### config.mk
export PLATFORM = asap7
export DESIGN_NAME = poly_note_player_flat
export DESIGN_NICKNAME = d
export VERILOG_FILES = /design/src/rtl/poly_note_player_if.sv /design/src/rtl/poly_note_player.sv /design/src/flat_wrapper.sv
export SDC_FILE = /design/constraint.sdc
export NUM_CORES = 1
export LEC_CHECK = 0
export BUFFER_PORTS_ARGS = -buffer_cell BUFx2_ASAP7_75t_R
export CAP_MARGIN = 20
export CORE_MARGIN = 1
export CORE_UTILIZATION = 60
export CORNER = TC
export DETAILED_ROUTE_END_ITERATION = 6
export GPL_ROUTABILITY_DRIVEN = 0
export MAX_ROUTING_LAYER = M5
export PLACE_DENSITY = 0.88
export SLEW_MARGIN = 10
export SYNTH_ARGS = -nofsm -noshare
export SYNTH_HDL_FRONTEND = slang
export SYNTH_SLANG_ARGS = --single-unit
export TNS_END_PERCENT = 1
### constraint.sdc
# times in ps, capacitances in fF
create_clock -name clk -period 560 [get_ports clk]
set_input_delay 84 -clock clk [delete_from_list [all_inputs] [get_ports clk]]
set_output_delay 84 -clock clk [all_outputs]
set_load 10 [all_outputs]
### src/rtl/poly_note_player_if.sv
// Controller/mixer-facing signal bundle for poly_note_player.
// master = song controller + codec side, slave = the note player.
interface poly_note_player_if;
  logic               play_enable;
  logic               activate;
  logic [5:0]         note_to_load;
  logic [5:0]         duration;
  logic               load_new_note;
  logic               beat;
  logic               generate_next_sample;
  logic               note_done1;
  logic               note_done2;
  logic               note_done3;
  logic signed [17:0] sample_out1;
  logic signed [17:0] sample_out2;
  logic signed [17:0] sample_out3;
  logic               sample_ready1;
  logic               sample_ready2;
  logic               sample_ready3;

  modport master (
    output play_enable, activate, note_to_load, duration, load_new_note,
           beat, generate_next_sample,
    input  note_done1, note_done2, note_done3,
           sample_out1, sample_out2, sample_out3,
           sample_ready1, sample_ready2, sample_ready3
  );

  modport slave (
    input  play_enable, activate, note_to_load, duration, load_new_note,
           beat, generate_next_sample,
    output note_done1, note_done2, note_done3,
           sample_out1, sample_out2, sample_out3,
           sample_ready1, sample_ready2, sample_ready3
  );
endinterface

### src/rtl/poly_note_player.sv
// Three-voice triangle-wave note player with per-voice beat-counted durations.
// Optional NOTE_PLAYER_INTERNAL_BEAT_EN replaces the beat port with an internal tick.
module poly_note_player #(
  parameter int NUM_VOICES = 3,
  parameter int PHASE_W    = 20,
  parameter int DATA_W     = 18,
  parameter int BEAT_STOP  = 1000
) (
  input logic               clk,
  input logic               reset,
  poly_note_player_if.slave bus
);

  logic                      busy   [NUM_VOICES];
  logic [5:0]                note   [NUM_VOICES];
  logic [5:0]                cnt    [NUM_VOICES];
  logic [PHASE_W-1:0]        step   [NUM_VOICES];
  logic [PHASE_W-1:0]        phase  [NUM_VOICES];
  logic [PHASE_W-1:0]        phase_nxt [NUM_VOICES];
  logic signed [DATA_W-1:0]  sample_p1 [NUM_VOICES];
  logic                      vld_p1 [NUM_VOICES];
  logic                      done_p1 [NUM_VOICES];

  logic       run;
  logic       beat_tick;
  logic       free_hit;
  logic [1:0] free_idx;
  logic       load_ok;

  function automatic logic [PHASE_W-1:0] step_of(input logic [5:0] n);
    logic [6:0]  s;
    logic [3:0]  idx;
    logic [2:0]  oct;
    logic [14:0] base;
    s   = {1'b0, n} + 7'd8;
    idx = 4'(s % 7'd12);
    oct = 3'(s / 7'd12);
    case (idx)
      4'd0:    base = 15'd11430;
      4'd1:    base = 15'd12110;
      4'd2:    base = 15'd12830;
      4'd3:    base = 15'd13593;
      4'd4:    base = 15'd14401;
      4'd5:    base = 15'd15258;
      4'd6:    base = 15'd16165;
      4'd7:    base = 15'd17126;
      4'd8:    base = 15'd18145;
      4'd9:    base = 15'd19224;
      4'd10:   base = 15'd20367;
      default: base = 15'd21578;
    endcase
    if (n == 6'd0) return '0;
    return PHASE_W'(base >> (3'd5 - oct));
  endfunction

  // Fold the upper half of the phase back down, then centre on zero.
  function automatic logic signed [DATA_W-1:0] wave(input logic [PHASE_W-1:0] p);
    logic [16:0] t;
    t = p[19] ? ~p[18:2] : p[18:2];
    return $signed({1'b0, t}) - 18'sd65536;
  endfunction

`ifdef NOTE_PLAYER_INTERNAL_BEAT_EN
  localparam int BEAT_W = $clog2(BEAT_STOP);
  logic [BEAT_W-1:0] beat_cnt;
  always_ff @(posedge clk or negedge reset) begin
    if (!reset)
      beat_cnt <= '0;
    else if (bus.activate)
      beat_cnt <= (beat_cnt == BEAT_W'(BEAT_STOP - 1)) ? '0 : beat_cnt + 1'b1;
  end
  assign beat_tick = bus.activate && (beat_cnt == BEAT_W'(BEAT_STOP - 1));
`else
  assign beat_tick = bus.beat;
`endif

  assign run = bus.play_enable & bus.activate;

  // Voices freeing on this edge are still busy here, so they are not picked.
  always_comb begin
    free_hit = 1'b0;
    free_idx = 2'd0;
    for (int v = NUM_VOICES - 1; v >= 0; v--) begin
      if (!busy[v]) begin
        free_hit = 1'b1;
        free_idx = v[1:0];
      end
    end
    for (int v = 0; v < NUM_VOICES; v++) phase_nxt[v] = phase[v] + step[v];
  end

  assign load_ok = bus.load_new_note & bus.activate & (bus.duration != 6'd0) & free_hit;

  // Stage p0 -> p1: voice state update and registered sample/ready/done outputs.
  always_ff @(posedge clk or negedge reset) begin
    if (!reset) begin
      for (int v = 0; v < NUM_VOICES; v++) begin
        busy[v]      <= 1'b0;
        note[v]      <= '0;
        cnt[v]       <= '0;
        step[v]      <= '0;
        phase[v]     <= '0;
        sample_p1[v] <= '0;
        vld_p1[v]    <= 1'b0;
        done_p1[v]   <= 1'b0;
      end
    end else begin
      for (int v = 0; v < NUM_VOICES; v++) begin
        vld_p1[v]  <= 1'b0;
        done_p1[v] <= 1'b0;
        if (busy[v] && beat_tick && run) begin
          cnt[v] <= cnt[v] - 6'd1;
          if (cnt[v] == 6'd1) begin
            busy[v]    <= 1'b0;
            done_p1[v] <= 1'b1;
          end
        end
        if (bus.generate_next_sample && run) begin
          vld_p1[v] <= 1'b1;
          if (busy[v] && note[v] != 6'd0) begin
            phase[v]     <= phase_nxt[v];
            sample_p1[v] <= wave(phase_nxt[v]);
          end else begin
            sample_p1[v] <= '0;
          end
        end
        if (load_ok && free_idx == v[1:0]) begin
          busy[v]  <= 1'b1;
          note[v]  <= bus.note_to_load;
          cnt[v]   <= bus.duration;
          step[v]  <= step_of(bus.note_to_load);
          phase[v] <= '0;
        end
      end
    end
  end

  assign bus.note_done1    = done_p1[0];
  assign bus.note_done2    = done_p1[1];
  assign bus.note_done3    = done_p1[2];
  assign bus.sample_out1   = sample_p1[0];
  assign bus.sample_out2   = sample_p1[1];
  assign bus.sample_out3   = sample_p1[2];
  assign bus.sample_ready1 = vld_p1[0];
  assign bus.sample_ready2 = vld_p1[1];
  assign bus.sample_ready3 = vld_p1[2];

endmodule

### src/flat_wrapper.sv
// flat-port wrapper written by rule: the top's interface ports become plain ports
module poly_note_player_flat 
#(
  parameter int NUM_VOICES = 3,
  parameter int PHASE_W    = 20,
  parameter int DATA_W     = 18,
  parameter int BEAT_STOP  = 1000
)
  (clk, reset, bus_play_enable, bus_activate, bus_note_to_load, bus_duration, bus_load_new_note, bus_beat, bus_generate_next_sample, bus_note_done1, bus_note_done2, bus_note_done3, bus_sample_out1, bus_sample_out2, bus_sample_out3, bus_sample_ready1, bus_sample_ready2, bus_sample_ready3);
  poly_note_player_if bus_i ();
  input logic clk;
  input logic reset;
  input wire logic [$bits(bus_i.play_enable)-1:0] bus_play_enable;
  input wire logic [$bits(bus_i.activate)-1:0] bus_activate;
  input wire logic [$bits(bus_i.note_to_load)-1:0] bus_note_to_load;
  input wire logic [$bits(bus_i.duration)-1:0] bus_duration;
  input wire logic [$bits(bus_i.load_new_note)-1:0] bus_load_new_note;
  input wire logic [$bits(bus_i.beat)-1:0] bus_beat;
  input wire logic [$bits(bus_i.generate_next_sample)-1:0] bus_generate_next_sample;
  output wire logic [$bits(bus_i.note_done1)-1:0] bus_note_done1;
  output wire logic [$bits(bus_i.note_done2)-1:0] bus_note_done2;
  output wire logic [$bits(bus_i.note_done3)-1:0] bus_note_done3;
  output wire logic [$bits(bus_i.sample_out1)-1:0] bus_sample_out1;
  output wire logic [$bits(bus_i.sample_out2)-1:0] bus_sample_out2;
  output wire logic [$bits(bus_i.sample_out3)-1:0] bus_sample_out3;
  output wire logic [$bits(bus_i.sample_ready1)-1:0] bus_sample_ready1;
  output wire logic [$bits(bus_i.sample_ready2)-1:0] bus_sample_ready2;
  output wire logic [$bits(bus_i.sample_ready3)-1:0] bus_sample_ready3;
  assign bus_i.play_enable = bus_play_enable;
  assign bus_i.activate = bus_activate;
  assign bus_i.note_to_load = bus_note_to_load;
  assign bus_i.duration = bus_duration;
  assign bus_i.load_new_note = bus_load_new_note;
  assign bus_i.beat = bus_beat;
  assign bus_i.generate_next_sample = bus_generate_next_sample;
  assign bus_note_done1 = bus_i.note_done1;
  assign bus_note_done2 = bus_i.note_done2;
  assign bus_note_done3 = bus_i.note_done3;
  assign bus_sample_out1 = bus_i.sample_out1;
  assign bus_sample_out2 = bus_i.sample_out2;
  assign bus_sample_out3 = bus_i.sample_out3;
  assign bus_sample_ready1 = bus_i.sample_ready1;
  assign bus_sample_ready2 = bus_i.sample_ready2;
  assign bus_sample_ready3 = bus_i.sample_ready3;
  poly_note_player #(.NUM_VOICES(NUM_VOICES), .PHASE_W(PHASE_W), .DATA_W(DATA_W), .BEAT_STOP(BEAT_STOP)) u_core (.clk(clk), .reset(reset), .bus(bus_i));
endmodule
After elaboration in Yosys (flattened, before gate mapping)
Memories as Yosys holds them, arrays and structs flattened.
Cells that the tools add are included.
{ "word_totals": {"ramBits": 0, "latch_bits": 0, "rom_bits": 720, "regBits": 217, "memories": 3} }
{ "op_classes": {"reduce_logical": 37, "n_mux": 54, "div_mod_pow": 2, "n_eq_ne": 5, "magnitude_cmp": 0, "shifts": 3, "multipliers": 0, "bitwise_logic": 7, "add_sub_neg": 11} }
{ "memory_table": {"columns": ["memory", "words", "width", "read_ports", "rd_ports_with_merged_regs", "write_ports", "line_no", "text"], "rows": [
  ["(name not given)", 16, 15, 1, 0, 0, "poly_note_player.sv:38", "case (idx)"],
  ["(name not given)", 16, 15, 1, 0, 0, "poly_note_player.sv:38", null],
  ["(name not given)", 16, 15, 1, 0, 0, "poly_note_player.sv:38", null]
]} }
{ "op_table": {"columns": ["operator", "count"], "rows": [
  ["two-way mux 20 bit", 13],
  ["adder 20 bit", 3],
  ["right shift 15 x 3 -> 20 bit", 3],
  ["two-way mux 18 bit", 3],
  ["subtractor 17 x 17 -> 18 bit, second input constant", 3],
  ["two-way mux 17 bit", 3],
  ["inverter 17 bit", 3],
  ["two-way mux 15 bit", 3],
  ["two-way mux 6 bit", 6],
  ["nonzero test 2 bit", 12],
  ["nonzero test 6 bit", 4],
  ["two-way mux 1 bit", 23],
  ["equality test 6 x 1 -> 1 bit, second input constant", 3],
  ["subtractor 6 x 1 -> 6 bit, second input constant", 3],
  ["logical AND 1 bit", 13],
  ["AND reduction 2 bit", 6],
  ["adder 6 x 4 -> 7 bit, second input constant", 1],
  ["divider 7 x 4 -> 7 bit, second input constant", 1],
  ["remainder unit 7 x 4 -> 7 bit, second input constant", 1],
  ["logical NOT 6 bit", 1],
  ["two-way mux 2 bit", 3],
  ["bitwise AND 1 bit", 4],
  ["subtractor 3 bit, first input constant", 1],
  ["equality test 2 x 1 -> 1 bit, second input constant", 1],
  ["2 further kinds", 2]
]} }

Longest topological paths before layout
Gate-level depths: netlist of run 1.
{ "logic_depth": {"word_depth": 8, "ltp_mapped": 13} }

Worst setup path before layout of run 1
No wires, ideal clock.
{ "synth_timing": {"path_kind": "reg-to-reg", "from": "register u_core.step[40] in the netlist's numbering", "to": "register u_core.sample_p1 (netlist bit u_core.bus.sample_out1[10])", "path_slack_ps": 97.2, "path_stages_with_launch": 14, "setup_time_ps": 21.9, "synth_period_minus_slack_ps": 462.8, "arrival_ps": 440.8, "cell_sequence": "DFFASRHQNx1 OR2x2 INVx1 FAx1 MAJx2 MAJx2 OR4x1 OA211x2 OR2x2 MAJx2 MAJx2 XNOR2x2 XNOR2x2 AO22x1"} }
{ "synth_via": {"elab_chain_len": 5} }
{ "synth_lines": {"columns": ["element", "line_no", "text"], "rows": [
  ["start: declaration", "poly_note_player.sv:17", "logic [PHASE_W-1:0] step [NUM_VOICES];"],
  ["start signal: indexed assignment", "poly_note_player.sv:131", "step[v] <= step_of(bus.note_to_load);"],
  ["adder 20 bit *", "poly_note_player.sv:89", "for (int v = 0; v < NUM_VOICES; v++) phase_nxt[v] = phase[v] + step[v];"],
  ["inverter 17 bit", "poly_note_player.sv:59", "t = p[19] ? ~p[18:2] : p[18:2];"],
  ["two-way mux 17 bit *", "poly_note_player.sv:59", null],
  ["subtractor 17 x 17 -> 18 bit *", "poly_note_player.sv:60", "return $signed({1'b0, t}) - 18'sd65536;"],
  ["two-way mux 18 bit *", "poly_note_player.sv:120", "if (busy[v] && note[v] != 6'd0) begin"],
  ["end signal: indexed assignment", "poly_note_player.sv:122", "sample_p1[v] <= wave(phase_nxt[v]);"],
  ["end: declaration", "poly_note_player.sv:20", "logic signed [DATA_W-1:0] sample_p1 [NUM_VOICES];"]
]} }
Every way passes the cells marked *; elsewhere a longest branch is shown, timed or not.
A chain may end at the register's enable or synchronous reset.

Worst setup path in the final report of run 1
{ "layout_timing": {"from": "register u_core.phase[54] in the netlist's numbering", "to": "register u_core.sample_p1 (netlist bit u_core.bus.sample_out1[12])"} }
{ "layout_via": {"elab_chain_len": 5} }
{ "layout_lines": {"columns": ["element", "line_no", "text"], "rows": [
  ["start: declaration", "poly_note_player.sv:18", "logic [PHASE_W-1:0] phase [NUM_VOICES];"],
  ["start signal: indexed assignment", "poly_note_player.sv:121", "phase[v] <= phase_nxt[v];"],
  ["adder 20 bit *", "poly_note_player.sv:89", null],
  ["inverter 17 bit", "poly_note_player.sv:59", null],
  ["two-way mux 17 bit *", "poly_note_player.sv:59", null],
  ["subtractor 17 x 17 -> 18 bit *", "poly_note_player.sv:60", null],
  ["two-way mux 18 bit *", "poly_note_player.sv:120", null]
]} }
Marked as above.

==> results.yml, run 1 <==
synth:
  synth.distinct_cells: 47
  ys_seq_elements: 199
  synth_area_leaders: "DFFASRHQNx1, XNOR2x2, AO21x1"
  synth_flop_cell: "DFFASRHQNx1"
  synth_top_area_cell: "DFFASRHQNx1"
  synth_area_um2: 196
  synth_top_area_frac: 0.386
  synth_cells: 1367
  synthArstFlopShare: 1.00
  syn_area_per_cell_um2: 0.143
  seq_area_frac_synth: 0.386
  ys_warn_count: 1
clocking:
  insertion_delay_ps: 91
  htree_levels: 4
  cts_tree: "done"
  cts_root_buf: "BUFx4"
  cts_sinks: 199
  numCtsBuffers: 17
  clk_pin_slew_ps: 19
  cts_resized: 0
  clockBufferDepth: 2
sta:
  drv_slew: 0
  period_needed_ps: 483
  fmax_ghz: 2.07
  fin_tns_setup_ps: 0
  layout_setup_ws_ps: 76.9
  hold_viol_final: 0
  worst_slew_pin_slew_ps: 284
  whs_ps: 13.8
  setup_viol_count_final: 0
  rsz0062_at_grt: "no"
  fin_crit_sh: 0.863
  finClkSkew_ps: 8.33
  relSlewSlack: 0.114
global_route:
  grt_pass1_vias: 11800
  overflow: 0
  grt_pass1_wl_um: 5930
  grt_start_max_net_pins: 163
  grt_util_all_layers: 0.144
place:
  dpl.cell_count: 1691
  placed_cell_area_um2: 208
  post-place-ws_ps: 79.6
  dp_hpwl_um: 2580
  port_buffers: 78
die:
  fp.dieW_um: 20.1
  start_util: 0.610
  die_h_um: 20.1
  core_um2: 320
  io_pins: 79
  die_area_um2: 402
  rows: 66
detailed_routing:
  wire_per_inst_um: 2.12
  drt-total-wl_um: 3650
  routed_via_density: 7.63
  firstDrtPassIters: 4
  ant_nets: 0
  vias: 13100
  drc: 0
  drt_iter0_markers: 419
finish:
  fin_nets: 1601
  multi_input_area_um2: 107
  antennaDiodeCount: 0
  instances_no_fill: 1724
  regArea_um2: 75.4
  area_growth_syn_to_layout_pct: 9.57
  drive_gt1_frac: 0.343
  filler_cell_count: 1547
  final_cell_mix: "DFFASRHQNx1, TIEHIx1, AO21x1"
  final_cell_area_um2: 214
critical_path:
  cpMostUsedCell: "XNOR2x2"
  worstPathArrival_ps: 551
  cp_slowest_cell: "DFFASRHQNx1"
  cp_top_family: "XOR/XNOR gates"
  start_kind: "register"
  crit_buf_inv: 0
  cp_max_fo: 23
  critical-path-max-stage-delay_ps: 76
  crit_chain: "XNOR2x2 -> OR4x1 -> OA22x2 -> OA211x2 -> OAI21x1 -> AND4x1 -> XNOR2x2 -> XNOR2x2 -> XNOR2x2 -> AO22x1"
  cp.required_ps: 628
  cp-startpoint: "u_core.phase[54]"
  critical_path_class: "reg -> reg"
  end_kind: "register"
  r2r-start: "u_core.phase[54]"
pwr:
  ir_drop_mv: 4.71
  power.density_nw_per_um2: 15100
  p_leak_nw: 144
hold_path:
  min_path_type: "in -> async"
outcome:
  status: "completed"
flow_run:
  cap_violations: 0
==> layer usage <==
| metal | global-route usage | routed length (um) | vias to the layer above | part of all wire |
|---|---|---|---|---|
| M1 | - | - | 4887 | - |
| M2 | 0.263 | 1260 | 7309 | 0.34 |
| M3 | 0.234 | 1930 | 870 | 0.53 |
| M4 | 0.0219 | 397 | 81 | 0.11 |
| M5 | 0.0208 | 69 | 0 | 0.019 |
| M6 | - | 0 | 0 | 0 |
| M7 | - | 0 | - | 0 |
==> final timing paths <==
path,to,slack (ps),depth (start not counted)
min,u_core.bus.sample_ready1,14,2
max,u_core.bus.sample_out1[12],77,10
min in group clk,u_core.cnt[14],19,2
max in group asynchronous,u_core.phase[10],375,3
max reg2reg,u_core.bus.sample_out1[12],77,10
min reg2reg,u_core.bus.sample_out1[3],57,1
==> registers in the layout, summed over array words and instances (netlist names), 3 cells and up <==
register,cells
u_core.phase,60
u_core.step,45
u_core.cnt,18
u_core.note,18
u_core.bus.sample_out1,17
u_core.bus.sample_out2,17
u_core.bus.sample_out3,17
u_core.busy,3
==> cell usage after synthesis, drive strengths merged (2+ instances only) <==
library cell  count
OAI21            63
OR2              38
OA21             86
OAI22            10
OA31              2
MAJ              38
OR5               2
OR4              12
AO22             44
NAND2            67
AND4             11
DFFASRHQN       199
AOI22             3
AO32             20
NOR2             69
AOI21            19
INV             109
FA                3
XOR2             63
BUF             106
OR3              44
AO221            12
OA211            25
AND2             59
OA22             10
XNOR2            81
AND3             45
AO222             6
AND5              3
AO21            111
==> worst reg2reg max path, stage delays in order (launching register included) <==
cell	delay (ps)
DFFASRHQNx1	76
XNOR2x2	50
OR4x1	46
OA22x2	29
OA211x2	38
OAI21x1	17
AND4x1	38
XNOR2x2	66
XNOR2x2	51
XNOR2x2	28
AO22x1	22
==> cells by family after synthesis <==
logic type               count (synthesis)  share of synthesized area
other                                    1                   0.000224
AND/OR/NAND/NOR                        352                      0.161
buffers and inverters                  215                     0.0667
XOR/XNOR                               144                      0.119
AO/OA/AOI/OAI                          415                      0.239
adder cells (fa/ha/maj)                 41                     0.0286
flip-flops                             199                      0.386
==> per-stage QoR <==
| stage | utilization | power, mW |
|---|---|---|
| floorplan | - | 2.72 |
| global placement | 0.648 | 2.87 |
| detailed placement | 0.648 | 2.90 |
| CTS | 0.668 | 3.23 |
| global route | 0.669 | 3.33 |
| finish | 0.669 | 3.23 |
==> power by group <==
part           internal [mW]  leakage (nW)  total (mW)  switching, mW
sequential             0.693          35.6       0.924          0.231
clock                  0.148          7.29       0.324          0.175
combinational           1.06           102        1.98          0.914
==> layout make-up <==
type | count | share of cell area
tie | 199 | 0.0406
clock buffer | 18 | 0.0165
inverter | 109 | 0.0223
sequential | 199 | 0.352
clock inverter | 14 | 0.0139
multi-input combinational | 952 | 0.499
tap | 132 | 0.0180
timing repair buffer | 101 | 0.0372
==> what timing repair did <==
item,CTS,global route
hold endpoints to repair,0,3
setup buffers,0,0
hold buffers,0,1
No activity file was read; power rests on OpenSTA's default activity.
==> run 2: changes to the inputs <==
Settings changed: CORE_UTILIZATION 60 to 56, PLACE_DENSITY 0.88 to 0.87.
Clock period 560 ps to 440 ps, I/O delays scaled along.
==> results.yml, run 2 (synthesis gave the netlist of run 1 again) <==
finish:
  area_growth_syn_to_layout_pct: 13.0
  drive_gt1_frac: 0.369
  antennaDiodeCount: 0
  largest_reg_flops: 60
  final_cell_mix: "DFFASRHQNx1, TIEHIx1, AO21x1"
  top_register: "u_core.phase"
  filler_cell_count: 1616
  fin_nets: 1666
  top_regs: "u_core.phase (60), u_core.step (45)"
  final_cell_area_um2: 221
sta:
  fin_crit_sh: 1.02
  fmax_ghz: 2.24
  hold_viol_final: 0
  finClkSkew_ps: 8.27
  setup_viol_count_final: 5
  period_needed_ps: 447
  whs_ps: 5.35
  worst_slew_pin_slew_ps: 219
  relSlewSlack: 0.317
  drv_slew: 0
  layout_setup_ws_ps: -6.69
  rsz0062_at_grt: "yes"
detailed_routing:
  ant_nets: 0
  m3_length_um: 2050
  drt-total-wl_um: 3850
  drc: 0
  drt_iter0_markers: 468
  firstDrtPassIters: 4
  m2Wirelength_um: 1310
  vias: 13600
  route.m4.wl_um: 412
  wire_per_inst_um: 2.15
  routed_via_density: 7.58
global_route:
  overflow: 0
  grt_start_max_net_pins: 160
  grt_pass1_vias: 12200
  grt_pass1_wl_um: 6120
  grt_util_all_layers: 0.141
pwr:
  ir_drop_mv: 7.14
  clockPowerShare: 0.100
  power.density_nw_per_um2: 19200
  total_power_mw: 4.23
  switching_share: 0.406
  seqPwrFrac: 0.270
  p_leak_nw: 154
  internal_power_mw: 2.51
  p_sw_mw: 1.72
  p_comb_frac: 0.631
critical_path:
  r2r_cells: 13
  cp_max_fo: 3
  r2r_setup_slack_ps: -7
  critical_path_class: "reg -> reg"
  r2r-start: "u_core.phase[40]"
  worstPathArrival_ps: 516
  cp.required_ps: 509
  start_kind: "register"
  end_kind: "register"
  r2r_end: "u_core.bus.sample_out1[14]"
place:
  placed_cell_area_um2: 213
  dp_hpwl_um: 2720
  port_buffers: 78
die:
  rows: 68
  io_pins: 79
  fp.dieW_um: 20.7
  core_um2: 342
  start_util: 0.572
  die_area_um2: 428
  die_h_um: 20.7
flow_run:
  cap_violations: 0
outcome:
  violations: "setup timing"
  status: "finished with violations"
clocking:
  cts_sinks: 199
  clk_pin_slew_ps: 25
  htree_levels: 4
  cts_tree: "done"
  clockBufferDepth: 2
  insertion_delay_ps: 91
  cts_root_buf: "BUFx4"
  numCtsBuffers: 17
hold_path:
  min_to: "u_core.cnt[15]"
  min_from: "bus_duration[3]"
  hold_depth: 2
  min_path_type: "in -> reg"
run 2: changes by cell type in the layout (fill, tap and decap cells not counted), sizes merged:
cell / delta
INV: -1
CKINVDC: +2
BUF: +64
run 2: stage by stage:
| step | util | std cells | setup TNS, ps | setup slack, ps |
|---|---|---|---|---|
| 2_1_floorplan | - | 1565 | -99.9 | -22.8 |
| 3_3_place_gp | 0.623 | 1753 | -80.3 | -17.7 |
| 3_5_place_dp | 0.623 | 1753 | -107 | -24.3 |
| 4_1_cts | 0.644 | 1789 | -30.7 | -10.8 |
| 5_1_grt | 0.646 | 1793 | -97.2 | -18.8 |
| 6_report | 0.646 | 1793 | -23.3 | -6.69 |
run 2: per-layer routing:
metal | GRT usage | share of wire | vias up
M1 | - | - | 5017
M3 | 0.232 | 0.53 | 901
M5 | 0.0199 | 0.019 | 0
M4 | 0.0288 | 0.11 | 93
M2 | 0.245 | 0.34 | 7587
M7 | - | 0 | -
M6 | - | 0 | 0
run 2: how the worst max path moves through the flow:
stage	from	to	slack (ps)	cells past startpoint
after floorplan	u_core.step[40]	u_core.bus.sample_out1[10]	-23	13
after detailed placement	u_core.phase[40]	u_core.bus.sample_out1[14]	-24	13
after CTS	u_core.phase[40]	u_core.bus.sample_out1[14]	-11	13
after global placement	u_core.phase[40]	u_core.bus.sample_out1[14]	-18	13
after global routing	u_core.phase[40]	u_core.bus.sample_out1[10]	-19	13
final	u_core.phase[40]	u_core.bus.sample_out1[14]	-7	13
run 2: power by group through the flow:
stage | clock, mW | combinational (mW) | sequential, mW
after floorplan | 0 | 2.37 | 1.10
after detailed placement | 0 | 2.65 | 1.15
after global placement | 0 | 2.61 | 1.15
after global routing | 0.437 | 2.76 | 1.16
after CTS | 0.422 | 2.67 | 1.14
final | 0.421 | 2.67 | 1.14
run 2: timing repair:
item,in CTS,in global routing
cloned,0,0
endpoints found under the hold margin,7,3
pin swaps,9,6
hold buffers,3,3
setup buffers,1,1
gates resized for setup,1,4
endpoints found under the setup margin,6,24
run 2: final cells by class:
type                            count  area, um2  area share
Clock buffer                       17       3.37      0.0152
Clock inverter                     15       3.62      0.0164
Timing Repair Buffer              166       14.0      0.0632
Tap cell                          136       3.97      0.0180
Inverter                          109       4.78      0.0217
Sequential cell                   199       75.4       0.342
Tie cell                          199       8.70      0.0394
Multi-Input combinational cell    952        107       0.485
run 2: critical path, stage by stage (launching register included):
cell	delay (ps)
DFFASRHQNx1	63
OR2x2	31
INVx2	10
FAx1	22
MAJx2	35
MAJx2	29
OR4x1	38
OA211x2	37
OR2x2	25
MAJx2	28
MAJx2	29
OA22x2	29
XNOR2x2	29
AO22x1	22
==> run 3: changes to the inputs <==
Settings changed: CORE_UTILIZATION 56 to 60, PLACE_DENSITY 0.87 to 0.88.
Clock period 440 ps to 511 ps, I/O delays scaled along.
==> results.yml, run 3 (synthesis gave the netlist of run 1 again) <==
outcome:
  status: "completed"
critical_path:
  cp_top_family: "adder cells"
  cp_max_fo: 4
  start_kind: "register"
  r2r_end: "u_core.bus.sample_out1[10]"
  critical-path-max-stage-delay_ps: 74
  crit_chain: "OR2x2 -> INVx1 -> FAx1 -> MAJx2 -> MAJx2 -> OR4x1 -> OA211x2 -> OR2x2 -> MAJx2 -> MAJx2 -> XNOR2x2 -> XNOR2x2 -> AO22x1"
  r2r_setup_slack_ps: 28
  r2r-start: "u_core.step[40]"
  critical_path_class: "reg -> reg"
  cp_slowest_cell: "DFFASRHQNx1"
  r2r_cells: 13
  cp.required_ps: 578
  worstPathArrival_ps: 550
  end_kind: "register"
  crit_buf_inv: 1
  cpMostUsedCell: "MAJx2"
detailed_routing:
  vias: 13300
  wire_per_inst_um: 2.18
  routed_via_density: 7.70
  ant_nets: 0
  drt-total-wl_um: 3770
  drc: 0
  firstDrtPassIters: 4
  drt_iter0_markers: 389
clocking:
  cts_root_buf: "BUFx4"
  htree_levels: 4
  cts_setup_buffers: 0
  cts_tree: "done"
  numCtsBuffers: 17
  cts_sinks: 199
  cts_hold_buffers: 0
  cts_resized: 0
  insertion_delay_ps: 90
  clockBufferDepth: 2
  clk_pin_slew_ps: 19
hold_path:
  min_to: "u_core.cnt[14]"
  hold_depth: 2
  min_from: "bus_duration[2]"
  min_path_type: "in -> reg"
die:
  start_util: 0.610
  rows: 66
  die_area_um2: 402
  io_pins: 79
  core_um2: 320
  fp.dieW_um: 20.1
  die_h_um: 20.1
finish:
  area_growth_syn_to_layout_pct: 8.99
  filler_cell_count: 1587
  antennaDiodeCount: 0
  top_register: "u_core.phase"
  largest_reg_flops: 60
  top_regs: "u_core.phase (60), u_core.step (45)"
  final_cell_mix: "DFFASRHQNx1, TIEHIx1, AO21x1"
  instances_no_fill: 1726
  drive_gt1_frac: 0.344
  fin_nets: 1605
pwr:
  ir_drop_mv: 5.57
  seqPwrFrac: 0.287
  power.density_nw_per_um2: 16600
  total_power_mw: 3.54
  p_sw_mw: 1.43
  p_comb_frac: 0.613
  internal_power_mw: 2.11
  switching_share: 0.405
  p_leak_nw: 145
  clockPowerShare: 0.100
global_route:
  grt_start_max_net_pins: 85
  grt_pass1_vias: 11900
  grt_util_all_layers: 0.148
  grt_pass1_wl_um: 6050
  overflow: 0
sta:
  finClkSkew_ps: 7.23
  fin_crit_sh: 0.944
  relSlewSlack: 0.394
  fin_tns_setup_ps: 0
  whs_ps: 13.8
  worst_slew_pin_slew_ps: 194
  period_needed_ps: 483
  drv_slew: 0
  setup_viol_count_final: 0
  fmax_ghz: 2.07
  rsz0062_at_grt: "no"
  hold_viol_final: 0
place:
  port_buffers: 78
  dp_hpwl_um: 2650
  dpl.cell_count: 1696
flow_run:
  cap_violations: 0
run 3: layout make-up:
type / instances / area [um2] / share of cell area
sequential: 199 / 75.4 / 0.354
clock inverter: 8 / 0.773 / 0.00363
timing repair buffer: 105 / 8.27 / 0.0388
inverter: 109 / 4.77 / 0.0224
tap: 132 / 3.85 / 0.0181
multi-input combinational: 952 / 107 / 0.502
clock buffer: 22 / 4.30 / 0.0202
tie: 199 / 8.70 / 0.0408
run 3: how the worst max path moves through the flow:
stage,start,endpoint,slack [ps],cells after the start
after detailed placement,u_core.step[40],u_core.bus.sample_out1[10],33,13
final,u_core.step[40],u_core.bus.sample_out1[10],28,13
after global routing,u_core.step[40],u_core.bus.sample_out1[14],21,13
after CTS,u_core.step[40],u_core.bus.sample_out1[10],31,13
after global placement,u_core.step[40],u_core.bus.sample_out1[14],38,13
after floorplan,u_core.step[40],u_core.bus.sample_out1[10],48,13
run 3: metrics by stage:
stage               utilization  worst slack (ps)  area (um2)
detailed placement        0.649              32.7         208
floorplan                     -              48.2         204
finish                    0.665              28.5         213
global placement          0.649              37.9         208
CTS                       0.665              30.6         213
global route              0.665              21.5         213
run 3: layer usage:
| layer | vias up | wire, um | track usage |
|---|---|---|---|
| M7 | - | 0 | - |
| M6 | 0 | 0 | - |
| M5 | 0 | 73 | 0.0211 |
| M4 | 83 | 405 | 0.0239 |
| M3 | 895 | 2030 | 0.245 |
| M2 | 7422 | 1260 | 0.261 |
| M1 | 4895 | - | - |
run 3: power by group through the flow:
stage          combinational, mW  sequential [mW]  clock (mW)
6_report                    2.17             1.02       0.353
3_5_place_dp                2.16             1.02           0
4_1_cts                     2.17             1.01       0.354
3_3_place_gp                2.13             1.02           0
2_1_floorplan               2.04            0.947           0
5_1_grt                     2.25             1.03       0.367
